**config.mk**
```make
export PLATFORM = ihp-sg13g2
export DESIGN_NAME = top
export DESIGN_NICKNAME = d
export VERILOG_FILES = /design/src/rtl/top.sv
export SDC_FILE = /design/constraint.sdc
export NUM_CORES = 1
export LEC_CHECK = 0
export BUFFER_PORTS_ARGS = -buffer_cell sg13g2_buf_2
export CAP_MARGIN = 20
export CORE_MARGIN = 18
export CORE_UTILIZATION = 45
export DETAILED_ROUTE_END_ITERATION = 6
export PLACE_DENSITY_LB_ADDON = 0.2
export SKIP_LAST_GASP = 1
export SYNTH_ARGS = -nofsm -noshare
export SYNTH_HDL_FRONTEND = slang
export SYNTH_SLANG_ARGS = --single-unit
```
**constraint.sdc**
```tcl
create_clock -name Clk -period 1.65 [get_ports Clk]
set_input_delay 0.33 -clock Clk [delete_from_list [all_inputs] [get_ports Clk]]
set_output_delay 0.33 -clock Clk [all_outputs]
set_load 0.005 [all_outputs]
```
**src/rtl/top.sv**
```systemverilog
// top: 8N1 UART receiver with optional echo transmitter (echo built only when UART_ECHO_EN is defined).
// Latency: RxData updates at the stop-bit sample (~9.5 bits + 2-3 clks after Rx falls); echo Tx starts the edge after rx_valid.
// Backpressure: none, pins cannot stall; a 1-entry pending register holds one echo byte while Tx is busy (newest wins).
module top #(
  parameter int CLKS_PER_BIT = 434
) (
  input  logic       Clk,
  input  logic       Rst_n,
  input  logic       Rx,
  output logic       Tx,
  output logic [7:0] RxData
);

  localparam int CW = (CLKS_PER_BIT > 1) ? $clog2(CLKS_PER_BIT) : 1;
  localparam logic [CW-1:0] CNT_LAST = CW'(CLKS_PER_BIT - 1);
  localparam logic [CW-1:0] CNT_HALF = CW'(CLKS_PER_BIT / 2 - 1);

  typedef enum logic [1:0] {S_IDLE, S_START, S_DATA, S_STOP} state_t;

  // ---------------------------------------------------------------
  // Receiver
  // ---------------------------------------------------------------
  logic          rx_meta_q;
  logic          rx_sync_q;
  state_t        rx_state_q;
  logic [CW-1:0] rx_cnt_q;
  logic [2:0]    rx_bit_q;
  logic [7:0]    rx_shift_q;
  logic [7:0]    rx_data_q;
  logic          rx_valid_q;

  // Two-flop synchronizer for the asynchronous pin; idles high so reset must not fake a start bit.
  always_ff @(posedge Clk) begin
    if (Rst_n) begin
      rx_meta_q <= 1'b1;
      rx_sync_q <= 1'b1;
    end else begin
      rx_meta_q <= Rx;
      rx_sync_q <= rx_meta_q;
    end
  end

  // Receive FSM: validate start at half bit, then sample data/stop at bit centers.
  always_ff @(posedge Clk) begin
    if (Rst_n) begin
      rx_state_q <= S_IDLE;
      rx_cnt_q   <= '0;
      rx_bit_q   <= '0;
      rx_shift_q <= '0;
      rx_data_q  <= '0;
      rx_valid_q <= 1'b0;
    end else begin
      rx_valid_q <= 1'b0;
      case (rx_state_q)
        S_IDLE: begin
          rx_cnt_q <= '0;
          rx_bit_q <= '0;
          if (!rx_sync_q) rx_state_q <= S_START;
        end
        S_START: begin
          if (rx_cnt_q == CNT_HALF) begin
            rx_cnt_q   <= '0;
            // A line already back high at mid start bit is a glitch.
            rx_state_q <= rx_sync_q ? S_IDLE : S_DATA;
          end else begin
            rx_cnt_q <= rx_cnt_q + 1'b1;
          end
        end
        S_DATA: begin
          if (rx_cnt_q == CNT_LAST) begin
            rx_cnt_q   <= '0;
            rx_shift_q <= {rx_sync_q, rx_shift_q[7:1]};
            rx_bit_q   <= rx_bit_q + 3'd1;
            if (rx_bit_q == 3'd7) rx_state_q <= S_STOP;
          end else begin
            rx_cnt_q <= rx_cnt_q + 1'b1;
          end
        end
        S_STOP: begin
          if (rx_cnt_q == CNT_LAST) begin
            rx_cnt_q   <= '0;
            rx_state_q <= S_IDLE;
            // Low stop bit is a framing error: keep the previous byte.
            if (rx_sync_q) begin
              rx_data_q  <= rx_shift_q;
              rx_valid_q <= 1'b1;
            end
          end else begin
            rx_cnt_q <= rx_cnt_q + 1'b1;
          end
        end
        default: rx_state_q <= S_IDLE;
      endcase
    end
  end

  assign RxData = rx_data_q;

`ifdef UART_ECHO_EN
  // ---------------------------------------------------------------
  // Echo transmitter
  // ---------------------------------------------------------------
  state_t        tx_state_q;
  logic [CW-1:0] tx_cnt_q;
  logic [2:0]    tx_bit_q;
  logic [7:0]    tx_shift_q;
  logic          tx_q;
  logic          pend_vld_q;
  logic [7:0]    pend_dat_q;
  logic          tx_done;

  // Last cycle of the stop bit: a new byte arriving now goes straight out instead of to pending.
  assign tx_done = (tx_state_q == S_STOP) && (tx_cnt_q == CNT_LAST);

  // Transmit FSM plus pending register; every state lasts exactly one bit period.
  always_ff @(posedge Clk) begin
    if (Rst_n) begin
      tx_state_q <= S_IDLE;
      tx_cnt_q   <= '0;
      tx_bit_q   <= '0;
      tx_shift_q <= '0;
      tx_q       <= 1'b1;
      pend_vld_q <= 1'b0;
      pend_dat_q <= '0;
    end else begin
      if (rx_valid_q && (tx_state_q != S_IDLE) && !tx_done) begin
        pend_vld_q <= 1'b1;
        pend_dat_q <= rx_data_q;
      end
      case (tx_state_q)
        S_IDLE: begin
          tx_cnt_q <= '0;
          tx_bit_q <= '0;
          tx_q     <= 1'b1;
          if (rx_valid_q) begin
            tx_shift_q <= rx_data_q;
            tx_q       <= 1'b0;
            tx_state_q <= S_START;
          end
        end
        S_START: begin
          if (tx_cnt_q == CNT_LAST) begin
            tx_cnt_q   <= '0;
            tx_q       <= tx_shift_q[0];
            tx_state_q <= S_DATA;
          end else begin
            tx_cnt_q <= tx_cnt_q + 1'b1;
          end
        end
        S_DATA: begin
          if (tx_cnt_q == CNT_LAST) begin
            tx_cnt_q   <= '0;
            tx_bit_q   <= tx_bit_q + 3'd1;
            tx_shift_q <= {1'b0, tx_shift_q[7:1]};
            if (tx_bit_q == 3'd7) begin
              tx_q       <= 1'b1;
              tx_state_q <= S_STOP;
            end else begin
              tx_q <= tx_shift_q[1];
            end
          end else begin
            tx_cnt_q <= tx_cnt_q + 1'b1;
          end
        end
        S_STOP: begin
          if (tx_cnt_q == CNT_LAST) begin
            tx_cnt_q <= '0;
            tx_bit_q <= '0;
            if (rx_valid_q) begin
              tx_shift_q <= rx_data_q;
              tx_q       <= 1'b0;
              tx_state_q <= S_START;
            end else if (pend_vld_q) begin
              tx_shift_q <= pend_dat_q;
              pend_vld_q <= 1'b0;
              tx_q       <= 1'b0;
              tx_state_q <= S_START;
            end else begin
              tx_q       <= 1'b1;
              tx_state_q <= S_IDLE;
            end
          end else begin
            tx_cnt_q <= tx_cnt_q + 1'b1;
          end
        end
        default: tx_state_q <= S_IDLE;
      endcase
    end
  end

  assign Tx = tx_q;
`else
  // No echo path: line idles permanently; rx_valid has no consumer.
  logic unused_rx_valid;
  assign unused_rx_valid = rx_valid_q;
  assign Tx = 1'b1;
`endif

endmodule

```
# Word-level counts from Yosys, hierarchy flattened
# Cells that the tools add are included.
[classes]
add_sub_neg = 2
n_mux = 12
n_eq_ne = 11
reduce_logical = 7
[op_table]
columns = ["operator", "count"]
rows = [
  ["case mux 9 bit (3 select lines)", 1],
  ["two-way mux 9 bit", 2],
  ["two-way mux 2 bit", 6],
  ["inequality test 2 bit (second input constant)", 5],
  ["adder 9 x 1 -> 9 bit (second input constant)", 1],
  ["== test 9 x 8 -> 1 bit (second input constant)", 1],
  ["== test 9 bit (second input constant)", 1],
  ["case mux 2 bit (4 select lines)", 1],
  ["case mux 3 bit (2 select lines)", 1],
  ["AND reduction 5 bit", 1],
  ["== test 2 bit (second input constant)", 2],
  ["AND reduction 2 bit", 2],
  ["adder 3 x 1 -> 3 bit (second input constant)", 1],
  ["== test 3 bit (second input constant)", 1],
  ["two-way mux 3 bit", 1],
  ["AND reduction 3 bit", 1],
  ["== test 2 x 1 -> 1 bit (second input constant)", 1],
  ["logical NOT 2 bit", 1],
  ["nonzero test 2 bit", 1],
  ["OR reduction 2 bit", 1],
]
[totals]
register_bits = 32
in_bits = 3
wordCells = 39

# Logic depth before layout (Yosys ltp)
# Gate-level depths: netlist of run 1.
[depth]
ltp_word = 4
ltp_mapped = 6
mapped_depth_nobuf = 4

# Worst setup path before layout of run 1
# No wires, ideal clock.
[synth_timing]
kind = "register to register"
startpoint = "reg rx_cnt_q[5]"
endpoint = "reg rx_shift_q[3]"
n_path_buf = 1
stages_incl_launch_ff = 6
path_slack_ns = 0.497
synth_period_minus_slack_ns = 1.153
required_ns = 1.531
t_arrival_ns = 1.034
cell_sequence = "dfrbpq_1 nand3b_1 or4_2 or2_1 buf_8 mux2_1"
[synth_between]
elab_chain_cells = 2
[synth_lines]
columns = ["element", "line", "text"]
rows = [
  ["start, declared", "26", "logic [CW-1:0] rx_cnt_q;"],
  ["start signal, assigned", "66", "rx_cnt_q <= rx_cnt_q + 1'b1;"],
  ["start signal, assigned", "76", "rx_cnt_q <= rx_cnt_q + 1'b1;"],
  ["start signal, assigned", "89", "rx_cnt_q <= rx_cnt_q + 1'b1;"],
  ["== test 9 bit", "70", "if (rx_cnt_q == CNT_LAST) begin"],
  ["AND reduction 2 bit (no line)", "-", ""],
  ["end signal, assigned", "72", "rx_shift_q <= {rx_sync_q, rx_shift_q[7:1]};"],
  ["end, declared", "28", "logic [7:0] rx_shift_q;"],
]
# Every way passes these cells.
# A chain may end at the register's enable or synchronous reset.

# Worst setup path after layout of run 1
[layout_timing]
startpoint = "reg rx_cnt_q[5]"
endpoint = "reg rx_data_q[2], in the netlist RxData[2]"
[layout_between]
elab_chain_cells = 2
[layout_lines]
columns = ["element", "line", "text"]
rows = [
  ["== test 9 bit", "80", "if (rx_cnt_q == CNT_LAST) begin"],
  ["AND reduction 3 bit (no line)", "-", ""],
  ["end signal, assigned", "85", "rx_data_q <= rx_shift_q;"],
  ["end, declared", "29", "logic [7:0] rx_data_q;"],
]
# Every way passes these cells.

==> run metrics, run 1 <==
status=finished clean; Clk pwr share=between 20% and 30%; Final period util=around 86%; Reg power frac=about 73%; switching portion of total power=a little over an eighth; max_cap viols=0; clock sink total=32; DP Cell Count=around 200; Storage cell area=1570 µm²; final max-slew violation count=0; Fillers=around 360; CP Class=register to register; TritonCTS clock tree=done; crit start category=register; Hold Crit Class=primary input to register; Yosys Warn Count=1; Worst EP required=~1.8 ns; Starting Density=a little under half; die height=approximately 120 µm; Yosys reg bits=32; Post-Synthesis Cells=roughly 160; Worst Hold Path EP=rx_meta_q; internal power=0.00125 W; Hold Vio Cnt, Final=0; uppermost layer routed=Metal4; Fmax achieved=0.702 GHz; Power per Cell Area=438 nW/µm²; vias per inst=between 5 and 6; antenna violations before repair=0; hold buffers post-CTS=0; Initial DRC Count=around 140; CP Max Fanout=8; CTS Buf Count=9; DP Area=~3200 µm²; Non-Filler Instances=roughly 210; chip width=~120 µm; Well Taps=0; synthesis-to-layout area growth=13.5%; number of global-route vias before repair=about 1200; Rows=21; wl on Metal2=2.22 mm; wire length on Metal3=approximately 1.8 mm; # IOs=12; setup_tns=0 ns; WL/cell=19.9 µm; FF-to-FF End=RxData[2]; Placer Congestion=between 0.4 and 0.5; Slowest Stage Delay on Critical Path=roughly 0.27 ns; number of H-tree levels=3; library cells used by synthesis=29; Post-Syn Area=~2900 µm²; final setup vio count=0; footprint of the multi-input gates=1210 µm²; WL Metal4=around 100 µm; Pre-antenna DRT Iters=4; Leak=202 nW; Tot GR Track Use=under 10%; DIE AREA=13600 µm²; commonest non-fill, non-tap cell in the layout=tiehi; final setup margin=about 0.23 ns; first-pass GRT wire length=just over 7 mm; post-detailed-route count of antenna-violating nets=0; ant diodes=0; Total Nets Final=210; Critical Path, Cell by Cell=nand3b_1 > nor4_1 > nand4_1 > buf_1 > mux2_1; largest net degree at the start of global routing=9; most frequent cells in the layout=tiehi (33), dfrbpq_1 (32), nor2b_1 (17), mux2_1 (16), nor2_1 (12); Setup Skew=approximately 0.0058 ns; min Tclk post-route=between 1 and 1.5 ns; Comb power frac=1.8%; Reg2Reg Launch Point=rx_cnt_q[5]; # DRC=0; Worst-Margin Slew=~0.24 ns; slowest CP cell=nor4_1; gr ovfl total=0; share of post-route cells with drive strength above 1=10.2%; R2R Setup Slk=around 0.23 ns; max-fanout violation count=0; vias=around 1100; Core ar.=between 6000 and 7000 µm²; root buf cell=buf_4; clk slew on worst S/H paths=~0.04 ns; Crit. End Element=register; Net Sw Power=~0.0002 W; Seq/Total Area, Yosys=53.8%; worst IR drop on VDD=roughly 4.4 mV; max_slew headroom=approximately nine tenths; DPL Wire Length=3.06 mm; Syn Area/Cell=between 15 and 20 µm²; Worst Reg2Reg Path Length in Cells=5; Post CTS Setup Buffer Count=0; Hold Path Origin=Rx; CTS max path bufs=2; total wire length=a little over 4 mm; hold depth=2; input/output buffers=10; RSZ-0062 raised after global routing=no; post-CTS sizing=0; Setup WS pre-CTS=0.259 ns; CP arrival=approximately 1.5 ns; later-pin clock latency in the skew report=0.22 ns; fin area=approximately 3300 µm²
-- power by group through the flow --
stage	Combinational, W	Clock, W	Sequential, W
6_report	0.0000265	0.000372	0.00105
5_1_grt	0.0000312	0.000421	0.00105
4_1_cts	0.0000256	0.000387	0.00105
3_5_place_dp	0.0000254	0	0.00106
3_3_place_gp	0.0000254	0	0.00106
2_1_floorplan	0.0000230	0	0.00106
-- stage by stage --
step | hold slack, ns | util [%] | total power, W
after global routing | 0.260 | 52.0 | 0.00150
final | 0.281 | 52.0 | 0.00145
after global placement | 0.277 | 50.0 | 0.00109
after floorplan | 0.271 | - | 0.00108
after detailed placement | 0.283 | 50.0 | 0.00109
after CTS | 0.269 | 52.0 | 0.00146
-- kinds of logic (layout without fill, tap and decap cells) --
| logic type | count (synthesis) | after routing | share of synthesized area (%) |
|---|---|---|---|
| multiplexers | 16 | 16 | 9.96 |
| flip-flops | 32 | 32 | 53.8 |
| XOR/XNOR | 8 | 8 | 3.98 |
| buffers and inverters | 15 | 31 | 4.60 |
| AND/OR/NAND/NOR | 72 | 72 | 22.7 |
| other | 1 | 33 | 0.249 |
| AO/OA/AOI/OAI | 13 | 13 | 4.79 |
-- metal layers --
layer / track usage [%] / vias to the layer above
Metal5: 0 / -
Metal4: 0.210 / 0
Metal3: 7.10 / 22
Metal2: 12.2 / 477
Metal1: - / 622
-- cells in the mapped netlist (all sizes together) --
cell    number  area, µm²
dfrbpq      32       1570
nor2b       17        154
mux2        16        290
nor2        12       87.1
nand2        9       65.3
buf          8       96.2
inv          7       38.1
nor3         7       63.5
nor4         6       65.3
xnor2        6       87.1
nand2b       5       45.4
or2          5       47.2
o21ai        4       36.3
a21oi        3       27.2
or4          3       45.4
a21o         2       25.4
a221oi       2       29.0
a22oi        2       21.7
nand3        2       18.1
nand3b       2       25.4
nand4        2       21.8
xor2         2       29.0
and2         1       9.07
or3          1       12.7
tiehi        1       7.26
-- cell type report --
cell class / instances / share of cell area (%)
Sequential cell: 32 / 47.4
Multi-Input combinational cell: 109 / 36.5
Tie cell: 33 / 7.24
Clock buffer: 9 / 3.95
Timing Repair Buffer: 15 / 3.84
Inverter: 7 / 1.15
-- sequential cells by signal (all words and copies together) (netlist names) --
| register | flops |
|---|---|
| rx_meta_q | 1 |
| rx_cnt_q | 9 |
| rx_sync_q | 1 |
| RxData | 8 |
| rx_bit_q | 3 |
| rx_shift_q | 8 |
| rx_state_q | 2 |
-- worst max-delay path, delay by kind of cell, from the launching register on --
| kind | cells | cell delay (ns) |
|---|---|---|
| buf+inv | 1 | 0.21 |
| mux | 1 | 0.18 |
| flops | 1 | 0.23 |
| simple gates | 3 | 0.67 |
-- how the worst max path moves through the flow --
| stage | slack, ns | cells past startpoint | to | start |
|---|---|---|---|---|
| finish | 0.23 | 5 | RxData[2] | rx_cnt_q[5] |
| global route | 0.11 | 5 | RxData[2] | rx_cnt_q[5] |
| CTS | 0.22 | 5 | RxData[2] | rx_cnt_q[5] |
| detailed placement | 0.26 | 5 | RxData[2] | rx_cnt_q[5] |
| global placement | 0.30 | 5 | RxData[2] | rx_cnt_q[5] |
| floorplan | 0.50 | 5 | rx_shift_q[3] | rx_cnt_q[5] |
(Power assumes the default switching activity.)
==> run 2: changes to the inputs <==
- ABC_AREA: unset -> 1
==> run metrics, run 2 <==
Post CTS Setup Buffer Count=0; largest net degree at the start of global routing=9; top-count cell post-synth=dfrbpq_1; post-CTS sizing=0; most instantiated cells after synthesis=dfrbpq_1 (32), o21ai_1 (22), nor2_1 (21), inv_1 (18); max reg flops=9; Hold Vio Cnt, Final=0; chip width=about 120 µm; Post-Synthesis Cells=175; most frequent cells in the layout=tiehi (33), dfrbpq_1 (32), o21ai_1 (22), nor2_1 (21), inv_1 (18); Syn Area/Cell=roughly 16 µm²; number of H-tree levels=3; DPL Wire Length=just under 3 mm; commonest non-fill, non-tap cell in the layout=tiehi; CP Max Fanout=8; Initial DRC Count=73; DIE AREA=13300 µm²; Worst-Margin Slew=~0.19 ns; input/output buffers=10; Worst EP required=1.74 ns; library cells used by synthesis=25; Synth area leader=dfrbpq_1; top post-synthesis cells by area=dfrbpq_1 (55%), o21ai_1 (7.1%), nor2_1 (5.4%); first-pass GRT wire length=roughly 7 mm; die height=~120 µm; # DRC=0; CP Class=register to register; Rows=20; min Tclk post-route=about 1.2 ns; largest register by flop count=rx_cnt_q; Yosys Warn Count=1; CTS Buf Count=9; final max-slew violation count=0; Setup Skew=~0.0032 ns; hold buffers post-CTS=0; Post-synth top flop=dfrbpq_1; antenna violations before repair=0; uppermost layer routed=Metal4; max_slew headroom=between 90% and 100%; # IOs=12; Post-Syn Area=between 2000 and 3000 µm²; WL/cell=17.0 µm; Final period util=around 70%; status=finished clean; clock sink total=32; total wire length=slightly below 4 mm; Fmax achieved=just under 0.9 GHz; TritonCTS clock tree=done; max_cap viols=0; Yosys reg bits=32; CP arrival=1.24 ns; later-pin clock latency in the skew report=roughly 0.22 ns; max-fanout violation count=0; number of global-route vias before repair=1208; ant diodes=0; gr ovfl total=0; Placer Congestion=approximately 0.46; setup_tns=0 ns; Crit. End Element=register; wl on Metal2=roughly 2.1 mm; Leak=178 nW; CTS max path bufs=2; final setup vio count=0; crit start category=register; Power per Cell Area=507 nW/µm²; synthesis-to-layout area growth=14.6%; Seq/Total Area, Yosys=between 50 and 60%; clk slew on worst S/H paths=roughly 0.040 ns; WL Metal4=roughly 49 µm; worst IR drop on VDD=about 3.3 mV; Core ar.=just under 6000 µm²; root buf cell=buf_4; Starting Density=between 40 and 50%; worst hold margin=0.276 ns; vias per inst=between 5 and 6; Pre-antenna DRT Iters=4; Total Nets Final=about 230; share of post-route cells with drive strength above 1=between 10 and 15%; post-detailed-route count of antenna-violating nets=0; post-synth top area share=a little under three fifths; Hold Crit Class=primary input to register; wire length on Metal3=around 1.7 mm; RSZ-0062 raised after global routing=no; Well Taps=0; Fillers=approximately 350; vias=~1200; Tot GR Track Use=approximately 4.6%
run 2: cell types whose count changed in the layout (fill, tap and decap cells not counted), sizes merged, moves of 3 or more:
| cell | change |
|---|---|
| a21oi | +13 |
| inv | +14 |
| mux2 | -16 |
| nand2 | +8 |
| nand3 | +3 |
| nor2 | +12 |
| nor2b | -7 |
| nor4 | -5 |
| o21ai | +18 |
| or2 | -5 |
| or4 | -3 |
| xnor2 | -4 |
run 2: final cells by class:
| type | count | area (µm²) | share of cell area, % |
|---|---|---|---|
| timing repair buffer | 17 | 142 | 4.37 |
| inverter | 21 | 123 | 3.81 |
| tie | 33 | 240 | 7.39 |
| clock buffer | 9 | 131 | 4.03 |
| sequential | 32 | 1570 | 48.4 |
| multi-input combinational | 115 | 1040 | 32.0 |
run 2: per-layer routing:
layer	vias up	track usage, %
Metal5	-	0
Metal4	0	0
Metal3	15	6.79
Metal2	525	12.6
Metal1	665	-
run 2: power breakdown:
group          switching (W)  total [W]  internal [W]
Clock               0.000171   0.000370      0.000199
Combinational       0.000109   0.000169     0.0000609
Sequential         0.0000198    0.00110       0.00108
Total               0.000300    0.00164       0.00134
run 2: path summary, 6_finish.rpt:
check	start	to	slack, ns	cells after the start
worst max-delay path	rx_cnt_q[5]	rx_shift_q[0]	0.50	7
worst min-delay path	Rx	rx_meta_q	0.28	2
worst max register to register	rx_cnt_q[5]	rx_shift_q[0]	0.50	7
worst min register to register	rx_meta_q	rx_sync_q	0.28	1
run 2: kinds of logic after synthesis:
logic type      count (synthesis)  synth area share [%]
compound gates                 40                  13.5
xor+xnor                        2                  1.03
buf+inv                        27                  7.57
flops                          32                  55.5
other cells                     1                 0.257
simple gates                   73                  22.2
run 2: worst max-delay path, stage by stage, from the launching register on:
cell      delay [ns]
dfrbpq_1        0.25
nand2_2         0.07
nor2_2          0.06
nand3_1         0.12
nor2_2          0.17
buf_1           0.19
o21ai_1         0.09
a21oi_1         0.07
run 2: metrics by stage:
step                      std cells  cell area (µm²)  worst slack [ns]  utilization, %  power (W)
final                           227             3240             0.496            54.5    0.00164
after global routing            227             3240             0.379            54.5    0.00172
after CTS                       227             3240             0.490            54.5    0.00166
after detailed placement        218             3110             0.510            52.3    0.00128
after global placement          218             3110             0.526            52.3    0.00128
after floorplan                 207             3060             0.681               -    0.00125
